`src/rtl/apb_bus_pkg.sv`:
```
// ----------------------------------------------------------------------------
// apb_bus_pkg : shared FSM encoding, default address map and GPIO slot numbers.
// Revision 1.0
// ----------------------------------------------------------------------------
`default_nettype none

package apb_bus_pkg;

  typedef enum logic [1:0] {
    IDLE   = 2'd0,
    SETUP  = 2'd1,
    ACCESS = 2'd2,
    DONE   = 2'd3
  } state_e;

  localparam logic [31:0] DEF_BASE_ADDR = 32'h1000_0000;
  localparam int unsigned DEF_SLV_SHIFT = 12;

  localparam int unsigned GPIOA = 0;
  localparam int unsigned GPIOB = 1;
  localparam int unsigned GPIOC = 2;
  localparam int unsigned GPIOD = 3;

endpackage

`default_nettype wire

```
`src/rtl/apb_addr_decoder.sv`:
```
// ----------------------------------------------------------------------------
// apb_addr_decoder : combinational region-hit and slot-index decode.
// Revision 1.0
// ----------------------------------------------------------------------------
`default_nettype none

module apb_addr_decoder
  import apb_bus_pkg::*;
#(
  parameter int unsigned NUM_SLV   = 4,
  parameter logic [31:0] BASE_ADDR = DEF_BASE_ADDR,
  parameter int unsigned SLV_SHIFT = DEF_SLV_SHIFT
) (
  input  logic [31:0]                addr,
  output logic                       hit,
  output logic [$clog2(NUM_SLV)-1:0] idx
);

  localparam int unsigned IDX_W   = $clog2(NUM_SLV);
  localparam int unsigned TAG_LSB = SLV_SHIFT + IDX_W;

  assign hit = (addr >> TAG_LSB) == (BASE_ADDR >> TAG_LSB);
  assign idx = addr[SLV_SHIFT +: IDX_W];

endmodule

`default_nettype wire

```
`src/rtl/apb_bus_ctrl.sv`:
```
// ----------------------------------------------------------------------------
// apb_bus_ctrl : CPU data port to APB GPIO slots; APB_TIMEOUT_EN bounds ACCESS.
// Revision 1.0
// ----------------------------------------------------------------------------
`default_nettype none

module apb_bus_ctrl
  import apb_bus_pkg::*;
#(
  parameter int unsigned NUM_SLV   = 4,
  parameter logic [31:0] BASE_ADDR = DEF_BASE_ADDR,
  parameter int unsigned SLV_SHIFT = DEF_SLV_SHIFT,
  parameter int unsigned TIMEOUT   = 16
) (
  input  logic                   clk,
  input  logic                   reset,
  input  logic                   req,
  input  logic                   we,
  input  logic [31:0]            addr,
  input  logic [31:0]            wdata,
  output logic [31:0]            rdata,
  output logic                   ready,
  output logic                   err,
  output logic                   busy,
  output logic [NUM_SLV-1:0]     PSEL,
  output logic                   PENABLE,
  output logic                   PWRITE,
  output logic [SLV_SHIFT-1:0]   PADDR,
  output logic [31:0]            PWDATA,
  input  logic [NUM_SLV*32-1:0]  PRDATA,
  input  logic [NUM_SLV-1:0]     PREADY,
  input  logic [NUM_SLV-1:0]     PSLVERR
);

  localparam int unsigned IDX_W = $clog2(NUM_SLV);

  if (NUM_SLV < 2 || TIMEOUT == 0) begin : g_bad_cfg
    $error("apb_bus_ctrl: NUM_SLV must be >= 2 and TIMEOUT >= 1");
  end

  state_e           state_q;
  logic [IDX_W-1:0] idx_q;
  logic             dec_hit;
  logic [IDX_W-1:0] dec_idx;
  logic             acc_done_d;
  logic             acc_err_d;
  logic [31:0]      acc_rdata_d;

`ifdef APB_TIMEOUT_EN
  localparam int unsigned CNT_W = ($clog2(TIMEOUT + 1) > 5) ? $clog2(TIMEOUT + 1) : 5;
  logic [CNT_W-1:0] cnt_q;
`endif

  apb_addr_decoder #(
    .NUM_SLV   (NUM_SLV),
    .BASE_ADDR (BASE_ADDR),
    .SLV_SHIFT (SLV_SHIFT)
  ) u_dec (
    .addr (addr),
    .hit  (dec_hit),
    .idx  (dec_idx)
  );

  // Completion of the ACCESS phase: selected slave ready, or the wait budget ran out.
  always_comb begin
    acc_done_d  = PREADY[idx_q];
    acc_err_d   = PSLVERR[idx_q];
    acc_rdata_d = PWRITE ? 32'd0 : PRDATA[idx_q*32 +: 32];
`ifdef APB_TIMEOUT_EN
    if (!PREADY[idx_q] && (cnt_q == CNT_W'(TIMEOUT - 1))) begin
      acc_done_d  = 1'b1;
      acc_err_d   = 1'b1;
      acc_rdata_d = 32'd0;
    end
`endif
  end

  always_ff @(posedge clk or negedge reset) begin
    if (!reset) begin
      state_q <= IDLE;
      idx_q   <= '0;
      PSEL    <= '0;
      PENABLE <= 1'b0;
      PWRITE  <= 1'b0;
      PADDR   <= '0;
      PWDATA  <= '0;
      rdata   <= '0;
      ready   <= 1'b0;
      err     <= 1'b0;
      busy    <= 1'b0;
`ifdef APB_TIMEOUT_EN
      cnt_q   <= '0;
`endif
    end else begin
      ready <= 1'b0;
      case (state_q)
        IDLE: begin
          if (req && dec_hit) begin
            state_q <= SETUP;
            idx_q   <= dec_idx;
            PSEL    <= {{(NUM_SLV-1){1'b0}}, 1'b1} << dec_idx;
            PWRITE  <= we;
            PADDR   <= addr[SLV_SHIFT-1:0];
            PWDATA  <= wdata;
            busy    <= 1'b1;
          end else if (req) begin
            state_q <= DONE;
            ready   <= 1'b1;
            err     <= 1'b1;
            rdata   <= '0;
          end
        end
        SETUP: begin
          state_q <= ACCESS;
          PENABLE <= 1'b1;
`ifdef APB_TIMEOUT_EN
          cnt_q   <= '0;
`endif
        end
        ACCESS: begin
          if (acc_done_d) begin
            state_q <= DONE;
            PSEL    <= '0;
            PENABLE <= 1'b0;
            busy    <= 1'b0;
            ready   <= 1'b1;
            err     <= acc_err_d;
            rdata   <= acc_rdata_d;
          end
`ifdef APB_TIMEOUT_EN
          else begin
            cnt_q <= cnt_q + 1'b1;
          end
`endif
        end
        DONE:    state_q <= IDLE;
        default: state_q <= IDLE;
      endcase
    end
  end

endmodule

`default_nettype wire

```
`config.mk`:
```
export PLATFORM = ihp-sg13g2
export DESIGN_NAME = apb_bus_ctrl
export DESIGN_NICKNAME = d
export VERILOG_FILES = /design/src/rtl/apb_bus_pkg.sv /design/src/rtl/apb_addr_decoder.sv /design/src/rtl/apb_bus_ctrl.sv
export SDC_FILE = /design/constraint.sdc
export NUM_CORES = 1
export LEC_CHECK = 0
export ABC_AREA = 1
export BUFFER_PORTS_ARGS = -buffer_cell sg13g2_buf_1
export CAP_MARGIN = 5
export CORE_MARGIN = 17
export CORE_UTILIZATION = 48
export CTS_CLUSTER_SIZE = 5
export DETAILED_ROUTE_END_ITERATION = 8
export GPL_ROUTABILITY_DRIVEN = 1
export PLACE_DENSITY = 0.83
export REMOVE_ABC_BUFFERS = 1
export SLEW_MARGIN = 30
export SYNTH_ARGS = -nofsm -noshare
export SYNTH_HDL_FRONTEND = slang
export SYNTH_HIERARCHICAL = 1
export SYNTH_SLANG_ARGS = --single-unit
export TNS_END_PERCENT = 1
```
`constraint.sdc`:
```
create_clock -name clk -period 1.4 [get_ports clk]
set_clock_uncertainty 0.1 [all_clocks]
set_input_delay 0.28 -clock clk [delete_from_list [all_inputs] [get_ports clk]]
set_output_delay 0.28 -clock clk [all_outputs]
set_load 0.05 [all_outputs]
```
`ihp-sg13g2_excerpts/config.mk`:
```
# Excerpt of ihp-sg13g2/config.mk
# The design's config.mk overrides what is set with ?=.
export DONT_USE_CELLS += \
sg13g2_lgcp_1 \
sg13g2_sighold \
sg13g2_slgcp_1 \
sg13g2_dfrbp_2
export MIN_ROUTING_LAYER    ?= Metal2
export MAX_ROUTING_LAYER    ?= Metal5
```
`ihp-sg13g2_excerpts/tech.lef`:
```
# Excerpt of ihp-sg13g2/lef/sg13g2_tech.lef
LAYER Metal2
  TYPE ROUTING ;
  DIRECTION VERTICAL ;
  PITCH 0.48 ;
  WIDTH 0.20 ;
END Metal2
LAYER Metal3
  TYPE ROUTING ;
  DIRECTION HORIZONTAL ;
  PITCH 0.42 ;
  WIDTH 0.20 ;
END Metal3
LAYER Metal4
  TYPE ROUTING ;
  DIRECTION VERTICAL ;
  PITCH 0.48 ;
  WIDTH 0.20 ;
END Metal4
LAYER Metal5
  TYPE ROUTING ;
  DIRECTION HORIZONTAL ;
  PITCH 0.42 ;
  WIDTH 0.20 ;
END Metal5
# Excerpt of ihp-sg13g2/lef/sg13g2_stdcell.lef
SITE CoreSite
  CLASS CORE ;
  SIZE 0.48 BY 3.78 ;
END CoreSite
```
`ihp-sg13g2_excerpts/setRC.tcl`:
```
# Excerpt of ihp-sg13g2/setRC.tcl
# Resistance in kohm and capacitance in pF, per um of wire. Final timing uses extracted values instead.
set_layer_rc -layer Metal2 -resistance 2.53519E-03 -capacitance 1.69121E-04
set_layer_rc -layer Metal3 -resistance 1.54329E-03 -capacitance 1.82832E-04
set_layer_rc -layer Metal4 -resistance 6.31424E-04 -capacitance 1.66454E-04
set_layer_rc -layer Metal5 -resistance 6.84051E-04 -capacitance 8.57431E-05
set_wire_rc -signal -resistance 2.07259E-03 -capacitance 1.73072E-04
set_wire_rc -clock -resistance 2.48603E-03 -capacitance 1.44812E-04
```
`ihp-sg13g2_excerpts/cells.lib`:
```
/* Parts of the Liberty data used for synthesis and timing (excerpt, values as in the source).
   Cells: for some kinds of gate, the type with the most instances after synthesis of run 1. Some
   cells of the worst setup path after layout of run 1 are included. Delay tables are given for some
   arcs of that path. Other cells, attributes and tables are omitted. */
/* ihp-sg13g2/lib/sg13g2_stdcell_typ_1p20V_25C.lib */
library (sg13g2_stdcell_typ_1p20V_25C) {
  delay_model : table_lookup;
  capacitive_load_unit (1,pf);
  leakage_power_unit : "1pW";
  time_unit : "1ns";
  voltage_unit : "1V";
  input_threshold_pct_fall : 50;
  input_threshold_pct_rise : 50;
  nom_temperature : 25;
  nom_voltage : 1.2;
  output_threshold_pct_fall : 50;
  output_threshold_pct_rise : 50;
  slew_lower_threshold_pct_fall : 20;
  slew_lower_threshold_pct_rise : 20;
  slew_upper_threshold_pct_fall : 80;
  slew_upper_threshold_pct_rise : 80;
  operating_conditions (sg13g2_stdcell_typ_1p20V_25C) {
    process : 1;
    temperature : 25;
    voltage : 1.2;
  }
  lu_table_template (TIMING_DELAY_7x7ds1) {
    variable_1 : input_net_transition;
    variable_2 : total_output_net_capacitance;
  }
  cell (sg13g2_a21oi_1) {
    area : 9.072;
    cell_leakage_power : 114.477;
    pin (Y) {
      direction : "output";
      function : "!((A1*A2)+B1)";
    }
    pin (A1) {
      direction : "input";
      capacitance : 0.00301392;
    }
    pin (A2) {
      direction : "input";
      capacitance : 0.00304949;
    }
    pin (B1) {
      direction : "input";
      capacitance : 0.00287829;
    }
  }
  cell (sg13g2_buf_1) {
    area : 7.2576;
    pin (X) {
      direction : "output";
      function : "A";
      timing () {
        related_pin : "A";
        timing_sense : positive_unate;
        timing_type : combinational;
        cell_rise (TIMING_DELAY_7x7ds1) {
          index_1 ("0.0186, 0.0966, 0.174, 0.3294, 0.6408, 1.263, 2.5074");
          index_2 ("0.001, 0.0234, 0.039, 0.0648, 0.108, 0.18, 0.3");
          values ( \
            "0.0497009, 0.115315, 0.158891, 0.230819, 0.350969, 0.551218, 0.884669", \
            "0.0829743, 0.149228, 0.192875, 0.26469, 0.385024, 0.585176, 0.91895", \
            "0.103788, 0.170779, 0.214343, 0.286279, 0.406452, 0.606907, 0.940268", \
            "0.132908, 0.202704, 0.246186, 0.317797, 0.437829, 0.63809, 0.971759", \
            "0.172056, 0.249008, 0.292117, 0.363637, 0.483223, 0.683356, 1.01661", \
            "0.224761, 0.315172, 0.358203, 0.429152, 0.5489, 0.747993, 1.08054", \
            "0.295565, 0.406667, 0.45348, 0.525325, 0.64542, 0.845755, 1.1786" \
          );
        }
      }
    }
    pin (A) {
      direction : "input";
      capacitance : 0.00226339;
    }
  }
  cell (sg13g2_dfrbpq_1) {
    area : 48.9888;
    cell_leakage_power : 510.516;
    pin (Q) {
      direction : "output";
      function : "IQ";
    }
    pin (CLK) {
      direction : "input";
      capacitance : 0.00276968;
    }
    pin (D) {
      direction : "input";
      capacitance : 0.00141962;
    }
    pin (RESET_B) {
      direction : "input";
      capacitance : 0.00508666;
    }
    ff (IQ,IQN) {
      clear : "RESET_B'";
      clocked_on : "CLK";
      next_state : "D";
    }
  }
  cell (sg13g2_nand2_1) {
    area : 7.2576;
    cell_leakage_power : 81.2456;
    pin (Y) {
      direction : "output";
      function : "!(A*B)";
    }
    pin (A) {
      direction : "input";
      capacitance : 0.00288593;
    }
    pin (B) {
      direction : "input";
      capacitance : 0.00297812;
    }
  }
  cell (sg13g2_nand3_1) {
    area : 9.072;
    pin (Y) {
      direction : "output";
      function : "!(A*B*C)";
      timing () {
        related_pin : "B";
        timing_sense : negative_unate;
        timing_type : combinational;
        cell_rise (TIMING_DELAY_7x7ds1) {
          index_1 ("0.0186, 0.0966, 0.174, 0.3294, 0.6408, 1.263, 2.5074");
          index_2 ("0.001, 0.0234, 0.039, 0.0648, 0.108, 0.18, 0.3");
          values ( \
            "0.0295372, 0.0930953, 0.136422, 0.208544, 0.327595, 0.527243, 0.85908", \
            "0.057047, 0.136423, 0.18092, 0.252667, 0.372284, 0.571684, 0.903882", \
            "0.0721303, 0.171405, 0.220565, 0.294749, 0.414805, 0.614123, 0.946171", \
            "0.0919035, 0.226326, 0.287454, 0.373062, 0.500542, 0.702267, 1.03455", \
            "0.116275, 0.306293, 0.388494, 0.499949, 0.652717, 0.873069, 1.21365", \
            "0.142293, 0.409546, 0.527117, 0.676919, 0.880621, 1.15463, 1.53984", \
            "0.164137, 0.535143, 0.703779, 0.922972, 1.20536, 1.57533, 2.06682" \
          );
        }
      }
    }
    pin (A) {
      direction : "input";
      capacitance : 0.00287977;
    }
    pin (B) {
      direction : "input";
      capacitance : 0.00300949;
    }
    pin (C) {
      direction : "input";
      capacitance : 0.00297917;
    }
  }
}
```
# Use of the excerpt's cells after synthesis of run 1
# synth_cell_usage
cell_type,count,area_um2
nand2_1,208,1509.6
dfrbpq_1,89,4360.0
nand3_1,74,671.3
a21oi_1,66,598.8
buf_1,12,87.1
other types (22),132,1857.9
all cells,581,9084.7

# Cell delays on the worst setup path of the routed design of run 1
# Loads are pin plus wire capacitance. Wire resistance can move a delay away from a plain table lookup.
# layout_launch
kind,reg-to-reg
launch_clock_arrival_ns,0.3332
# layout_path_arcs
cell_type,pins,edges,wire_delay_in_ns,in_slew_ns,load_pF,cell_delay_ns,out_arrival_ns
dfrbpq_1,CLK to Q,rise to rise,0.0000,0.0340,0.0225,0.2263,0.5594
buf_1,A to X,rise to rise,0.0004,0.0983,0.0395,0.1941,0.7539
buf_1,A to X,rise to rise,0.0012,0.1662,0.0352,0.2012,0.9563
nand2_1,A to Y,rise to fall,0.0005,0.1493,0.0066,0.0939,1.0507
nand3_1,B to Y,fall to rise,0.0001,0.0692,0.0049,0.0603,1.1111
nand2_1,A to Y,rise to fall,0.0000,0.0537,0.0044,0.0558,1.1670
a21oi_1,B1 to Y,fall to rise,0.0000,0.0484,0.0067,0.0893,1.2563
nand3_1,C to Y,rise to fall,0.0001,0.0830,0.0060,0.1099,1.3663
nand2_1,A to Y,fall to rise,0.0001,0.0803,0.0037,0.0493,1.4156
# layout_path_end
t_arrival_ns,1.4156
t_required_ns,1.5200
setup_slack_ns,0.1044

==> results of run 1 <==
==> worst max path at each step <==
stage	cells past startpoint	from	to
finish	8	idx_q[0]	rdata[15]
global route	8	idx_q[0]	rdata[7]
floorplan	7	idx_q[0]	err
detailed placement	10	addr[30]	PWDATA[31]
CTS	9	idx_q[1]	rdata[13]
global placement	11	addr[30]	rdata[16]
==> layout make-up <==
cell class,instances,area (µm²),share of cell area (%)
inverters,16,105.2,0.8667
multi-input cells,432,3983,32.80
repair buffers,383,3262,26.87
clock inverters,7,38.10,0.3138
flip-flops and latches,89,4362,35.92
clock buffers,17,391.9,3.228
==> cells by family after synthesis <==
group | after synthesis | share of synthesized area (%)
flops | 89 | 47.99
compound gates | 78 | 7.949
mux | 45 | 8.987
simple gates | 309 | 26.90
buf+inv | 60 | 8.169
==> worst reg2reg max path, delay by kind of cell (launching register included) <==
family | cells | stage delay, ns
compound gates | 1 | 0.09
buf+inv | 2 | 0.39
flops | 1 | 0.23
simple gates | 5 | 0.37
==> report_power, final <==
group / internal, W / switching, W
Clock: 0.000877 / 0.000646
Sequential: 0.00414 / 0.000164
Combinational: 0.000805 / 0.00175
==> layer usage <==
layer	vias up	part of all wire [%]	wire length, µm
Metal1	2714	-	-
Metal4	2	2.2	540
Metal2	2245	56	13410
Metal5	-	0.0083	2
Metal3	79	42	10200
==> per-stage QoR <==
| step | cell area [µm²] | power (W) |
|---|---|---|
| 4_1_cts | 12140 | 0.008428 |
| 5_1_grt | 12140 | 0.008770 |
| 6_report | 12140 | 0.008384 |
| 3_5_place_dp | 11710 | 0.006895 |
| 2_1_floorplan | 8448 | 0.005800 |
| 3_3_place_gp | 11710 | 0.006856 |
==> state kept, by name, indices dropped and copies added, names as in the netlist <==
name     cells
ready        1
PWDATA      32
err          1
rdata       32
state_q      2
PADDR       12
busy         1
PENABLE      1
idx_q        2
PSEL         4
PWRITE       1
==> synthesized netlist by cell type (all sizes together), types with 2 or more instances <==
cell / number / area share, %
nor2: 11 / 1.1
inv: 16 / 1.2
nor3: 5 / 0.58
nand2: 213 / 17
dfrbpq: 89 / 48
a21oi: 67 / 6.8
o21ai: 9 / 0.90
nand2b: 2 / 0.20
buf: 44 / 7.0
nand3: 74 / 7.4
nor2b: 2 / 0.24
mux2: 45 / 9.0
==> repair_timing <==
item / CTS / global route
gates resized for setup: 0 / 1
hold endpoints to repair: 0 / 0
hold buffers: 0 / 0
setup endpoints to repair: 0 / 29
==> summary.txt, run 1 <==
Logic synthesis
  • Post-synthesis register bit count: slightly below 90
  • Synth cell types: 27
  • Avg Cell Area, Syn: between 15 and 20 µm²
  • Register area share after synthesis: 47.99%
  • Post-synthesis cell count: just under 600
  • Synth warn: 4
  • Dominant synthesized flop cell: dfrbpq_1
  • Post-Synthesis Cell Area: around 0.0091 mm²

Detailed routing
  • Via count: 5040
  • WL/cell: between 20 and 30 µm
  • Drt drc: 0
  • Drt initial violations: 219
  • Total wire length: between 20000 and 25000 µm
  • Vias/cell: between 5 and 6
  • First drt pass iteration count: 4
  • Antenna Nets Post-Route: 0

Global routing
  • Routing usage on Metal2: 27.38%
  • Grt Metal3 use: ~16%
  • Overflow left after global routing: 0
  • Vias in the first global route: ~5400
  • Largest net degree at the start of global routing: 17
  • Metal4 usage: 0.3232%
  • Initial antenna violation count: 0
  • GR Util All Layers: between 10% and 20%
  • First-pass GRT wire length: approximately 36000 µm
  • Most Crowded Layer GR: Metal2

Final layout
  • Final core occ: approximately two thirds
  • Cell Count, Final, Fillers Out: roughly 940
  • Synth-to-Final Area Change: 33.65%
  • Most frequent cells in the layout: 341 x buf_1, 208 x nand2_1, 88 x dfrbpq_1
  • # diodes: 0
  • Layout cell share with drive strength beyond 1: 8.157%
  • Nets: 1143
  • Commonest non-fill, non-tap cell in the layout: buf_1
  • Fill cell count: 930

Floorplanning
  • Die area: slightly below 0.03 mm²
  • Die Height: between 150 and 200 µm
  • Initial Util: approximately 50%
  • CORE AREA: ~0.018 mm²
  • Top Ports: between 200 and 300
  • Cell Rows: 35
  • Die X: approximately 170 µm
  • # Taps: 0

Setup path
  • Crit Reg-Reg Endpoint: rdata[15]
  • Reg2reg path depth: 8
  • Critical Path AT: about 1.4 ns
  • FF-to-FF Start: idx_q[0]
  • Critical path startpoint category: register
  • Worst reg-to-reg setup slack: roughly 0.10 ns
  • Crit path max-delay cell type: dfrbpq_1
  • Delay-heaviest family, CP: buffers and inverters
  • Crit Path Max Fanout: 8
  • CP endpoint kind: register
  • CP required: roughly 1.5 ns
  • CP max stage delay: about 0.23 ns
  • Bufs and invs on worst path: 2
  • Crit path cell chain: buf_1 > buf_1 > nand2_1 > nand3_1 > nand2_1 > a21oi_1 > nand3_1 > nand2_1
  • Critical path class: reg2reg
  • Most common cell on crit path: nand2_1

STA
  • Final critical-path share of the clock period: between 90% and 100%
  • Final Max Slew Viols: 0
  • Setup TNS: 0 ns
  • Final hold viol count: 0
  • Unrepaired setup endpoints after global routing: no
  • Worst setup margin: 0.1044 ns
  • Max-fanout violation count: 1
  • Peak Freq: around 770 MHz
  • Fin crit period: around 1.3 ns
  • Rel. slew slack: 89.80%
  • Final setup viols: 0
  • Hold WS: about 0.028 ns
  • Worst-Margin Slew: roughly 0.26 ns

Hold path
  • Min-Delay Path Depth: 2
  • Worst Hold Class: in2reg
  • Hold Path End: PWDATA[27]
  • Hold wc startpoint: wdata[27]

Clock network
  • Setup Fix Bufs, Post-CTS: 0
  • Max Root-Sink Buffers: 2
  • CTS clk-pin slew, worst paths: around 0.040 ns
  • CTS sink cnt: just under 90
  • H-Tree Depth: 4
  • Root Buffer: buf_4
  • Clock Latency Late Sink: 0.33 ns
  • Cts bufs inserted: 17
  • TritonCTS clock tree: done

Place
  • Buffers on Ports: 288
  • DP HPWL: 20210 µm
  • Setup WS pre-CTS: -0.08079 ns
  • Placed insts: between 900 and 1000
  • Routability congestion estimate: 0.6019

Status
  • Failing checks: max-fanout violations
  • Outcome: finished, violations left

Power
  • P_leak: ~450 nW
  • Pwr dens: slightly below 700 mW/mm²
  • VDD IR max: approximately 0.021 V

Flow run
  • Max-cap check violation count: 0
Note: power is estimated with default switching activity, not from simulation.
==> inputs of run 2 (changes only) <==
- CORE_ASPECT_RATIO: default -> 0.7
==> summary.txt, run 2 (synthesis results as in run 1) <==
Status
  • Outcome: finished, violations left
  • Failing checks: max-fanout violations

Hold path
  • Worst Hold Class: in2reg

Clock network
  • Setup Fix Bufs, Post-CTS: 0
  • CTS clk-pin slew, worst paths: ~0.030 ns
  • Cts bufs inserted: 17
  • TritonCTS clock tree: done
  • Root Buffer: buf_8
  • CTS sink cnt: slightly below 90
  • H-Tree Depth: 4
  • Max Root-Sink Buffers: 2
  • Clock Latency Late Sink: about 0.29 ns

Global routing
  • GR Util All Layers: 10.91%
  • Initial antenna violation count: 0
  • Vias in the first global route: approximately 5300
  • Overflow left after global routing: 0
  • First-pass GRT wire length: between 30000 and 40000 µm
  • Largest net degree at the start of global routing: 17

Detailed routing
  • Drt initial violations: approximately 220
  • Antenna Nets Post-Route: 0
  • Vias/cell: around 5.4
  • WL/cell: about 26 µm
  • Via count: just over 5000
  • Drt drc: 0
  • First drt pass iteration count: 4
  • Total wire length: roughly 25000 µm

STA
  • Final critical-path share of the clock period: 92.61%
  • Hold WS: 0.07297 ns
  • Setup TNS: 0 ns
  • Peak Freq: 771.3 MHz
  • Worst-Margin Slew: 0.2543 ns
  • Fin crit period: roughly 1.3 ns
  • Max-fanout violation count: 1
  • Final hold viol count: 0
  • Final Max Slew Viols: 0
  • Final setup viols: 0
  • Unrepaired setup endpoints after global routing: no
  • Rel. slew slack: 89.86%

Setup path
  • Critical path startpoint category: input pin
  • Crit path max-delay cell type: buf_4
  • Crit Path Max Fanout: 8
  • Bufs and invs on worst path: 6
  • Critical path class: in2reg
  • CP max stage delay: 0.18 ns
  • CP required: approximately 1.5 ns
  • CP endpoint kind: register
  • Critical Path AT: 1.37 ns
  • Delay-heaviest family, CP: buffers and inverters
  • Crit path cell chain: buf_1 > nor2_2 > nand2_1 > nor2_1 > nand2_1 > nor2b_2 > buf_1 > o21ai_1 > buf_4 > buf_4 > buf_4 > buf_8 > nand3_1 > nand2_1

Floorplanning
  • # Taps: 0
  • Die area: between 0.02 and 0.03 mm²
  • Cell Rows: 29
  • Top Ports: between 200 and 300
  • CORE AREA: 0.01794 mm²
  • Initial Util: 50.63%
  • Die X: 198.4 µm
  • Die Height: between 100 and 150 µm

Place
  • Buffers on Ports: 288
  • Routability congestion estimate: a little over 0.6
  • Area of placed instances: approximately 0.012 mm²
  • DP HPWL: between 20000 and 25000 µm

Final layout
  • Most frequent cells in the layout: 352 x buf_1, 208 x nand2_1, 88 x dfrbpq_1
  • Commonest non-fill, non-tap cell in the layout: buf_1
  • Layout cell share with drive strength beyond 1: approximately 7%
  • Storage element area: 0.004362 mm²
  • Nets: approximately 1100
  • Biggest regs: PWDATA (32), rdata (32), PADDR (12)
  • Design Area, Final: about 0.012 mm²
  • Final core occ: ~69%
  • Fill cell count: around 910
  • Synth-to-Final Area Change: 35.71%
  • Area of the multi-input gates: roughly 0.0040 mm²
  • # diodes: 0

Power
  • Pwr dens: between 700 and 800 mW/mm²
  • Tot Pwr: a little over 0.009 W
  • VDD IR max: 0.009311 V
  • P_leak: roughly 430 nW

Flow run
  • Max-cap check violation count: 0
[run 2: cell count changes in the layout (fill, tap and decap cells not counted), sizes merged]
| cell | change |
|---|---|
| buf | +1 |
[run 2: path summary, 6_finish.rpt]
| kind | slack (ns) | depth (start not counted) | start | to |
|---|---|---|---|---|
| setup / recovery | 0.10 | 14 | addr[24] | rdata[25] |
| hold / removal | 0.07 | 2 | wdata[8] | PWDATA[8] |
| setup reg to reg | 0.11 | 6 | state_q[0] | PWDATA[17] |
| hold reg to reg | 0.19 | 2 | rdata[19] | rdata[19] |
| max in group asynchronous | 0.63 | 3 | reset | rdata[18] |
| min in group asynchronous | 0.19 | 1 | reset | PWDATA[26] |
[run 2: cell type report]
class | count | share of cell area [%]
Clock inverter | 7 | 0.3091
Inverter | 16 | 0.8536
Sequential cell | 89 | 35.38
Multi-Input combinational cell | 432 | 32.33
Clock buffer | 17 | 6.078
Timing Repair Buffer | 384 | 25.05
[run 2: per-layer routing]
layer | routed length (µm) | global-route usage [%] | vias to the layer above
Metal3 | 11410 | 18.30 | 89
Metal1 | - | - | 2719
Metal4 | 391 | 0 | 2
Metal5 | 3 | 0 | -
Metal2 | 12760 | 26.24 | 2266
[run 2: power breakdown]
part / switching (W) / internal (W)
Sequential: 0.000178 / 0.00414
Clock: 0.000773 / 0.00172
Combinational: 0.00175 / 0.000783
[run 2: through the flow]
stage,cells,setup WS [ns]
after floorplan,537,-1.544
after global placement,918,-0.1036
after detailed placement,921,-0.3972
after CTS,945,0.03773
after global routing,945,0.008679
final,945,0.1035
[run 2: repair_timing]
item / in CTS / in global routing
hold endpoints to repair: 0 / 0
hold buffers: 0 / 0
cloned: 0 / 0
pin swaps: 1 / 0
resized for setup: 4 / 3
endpoints found under the setup margin: 16 / 40
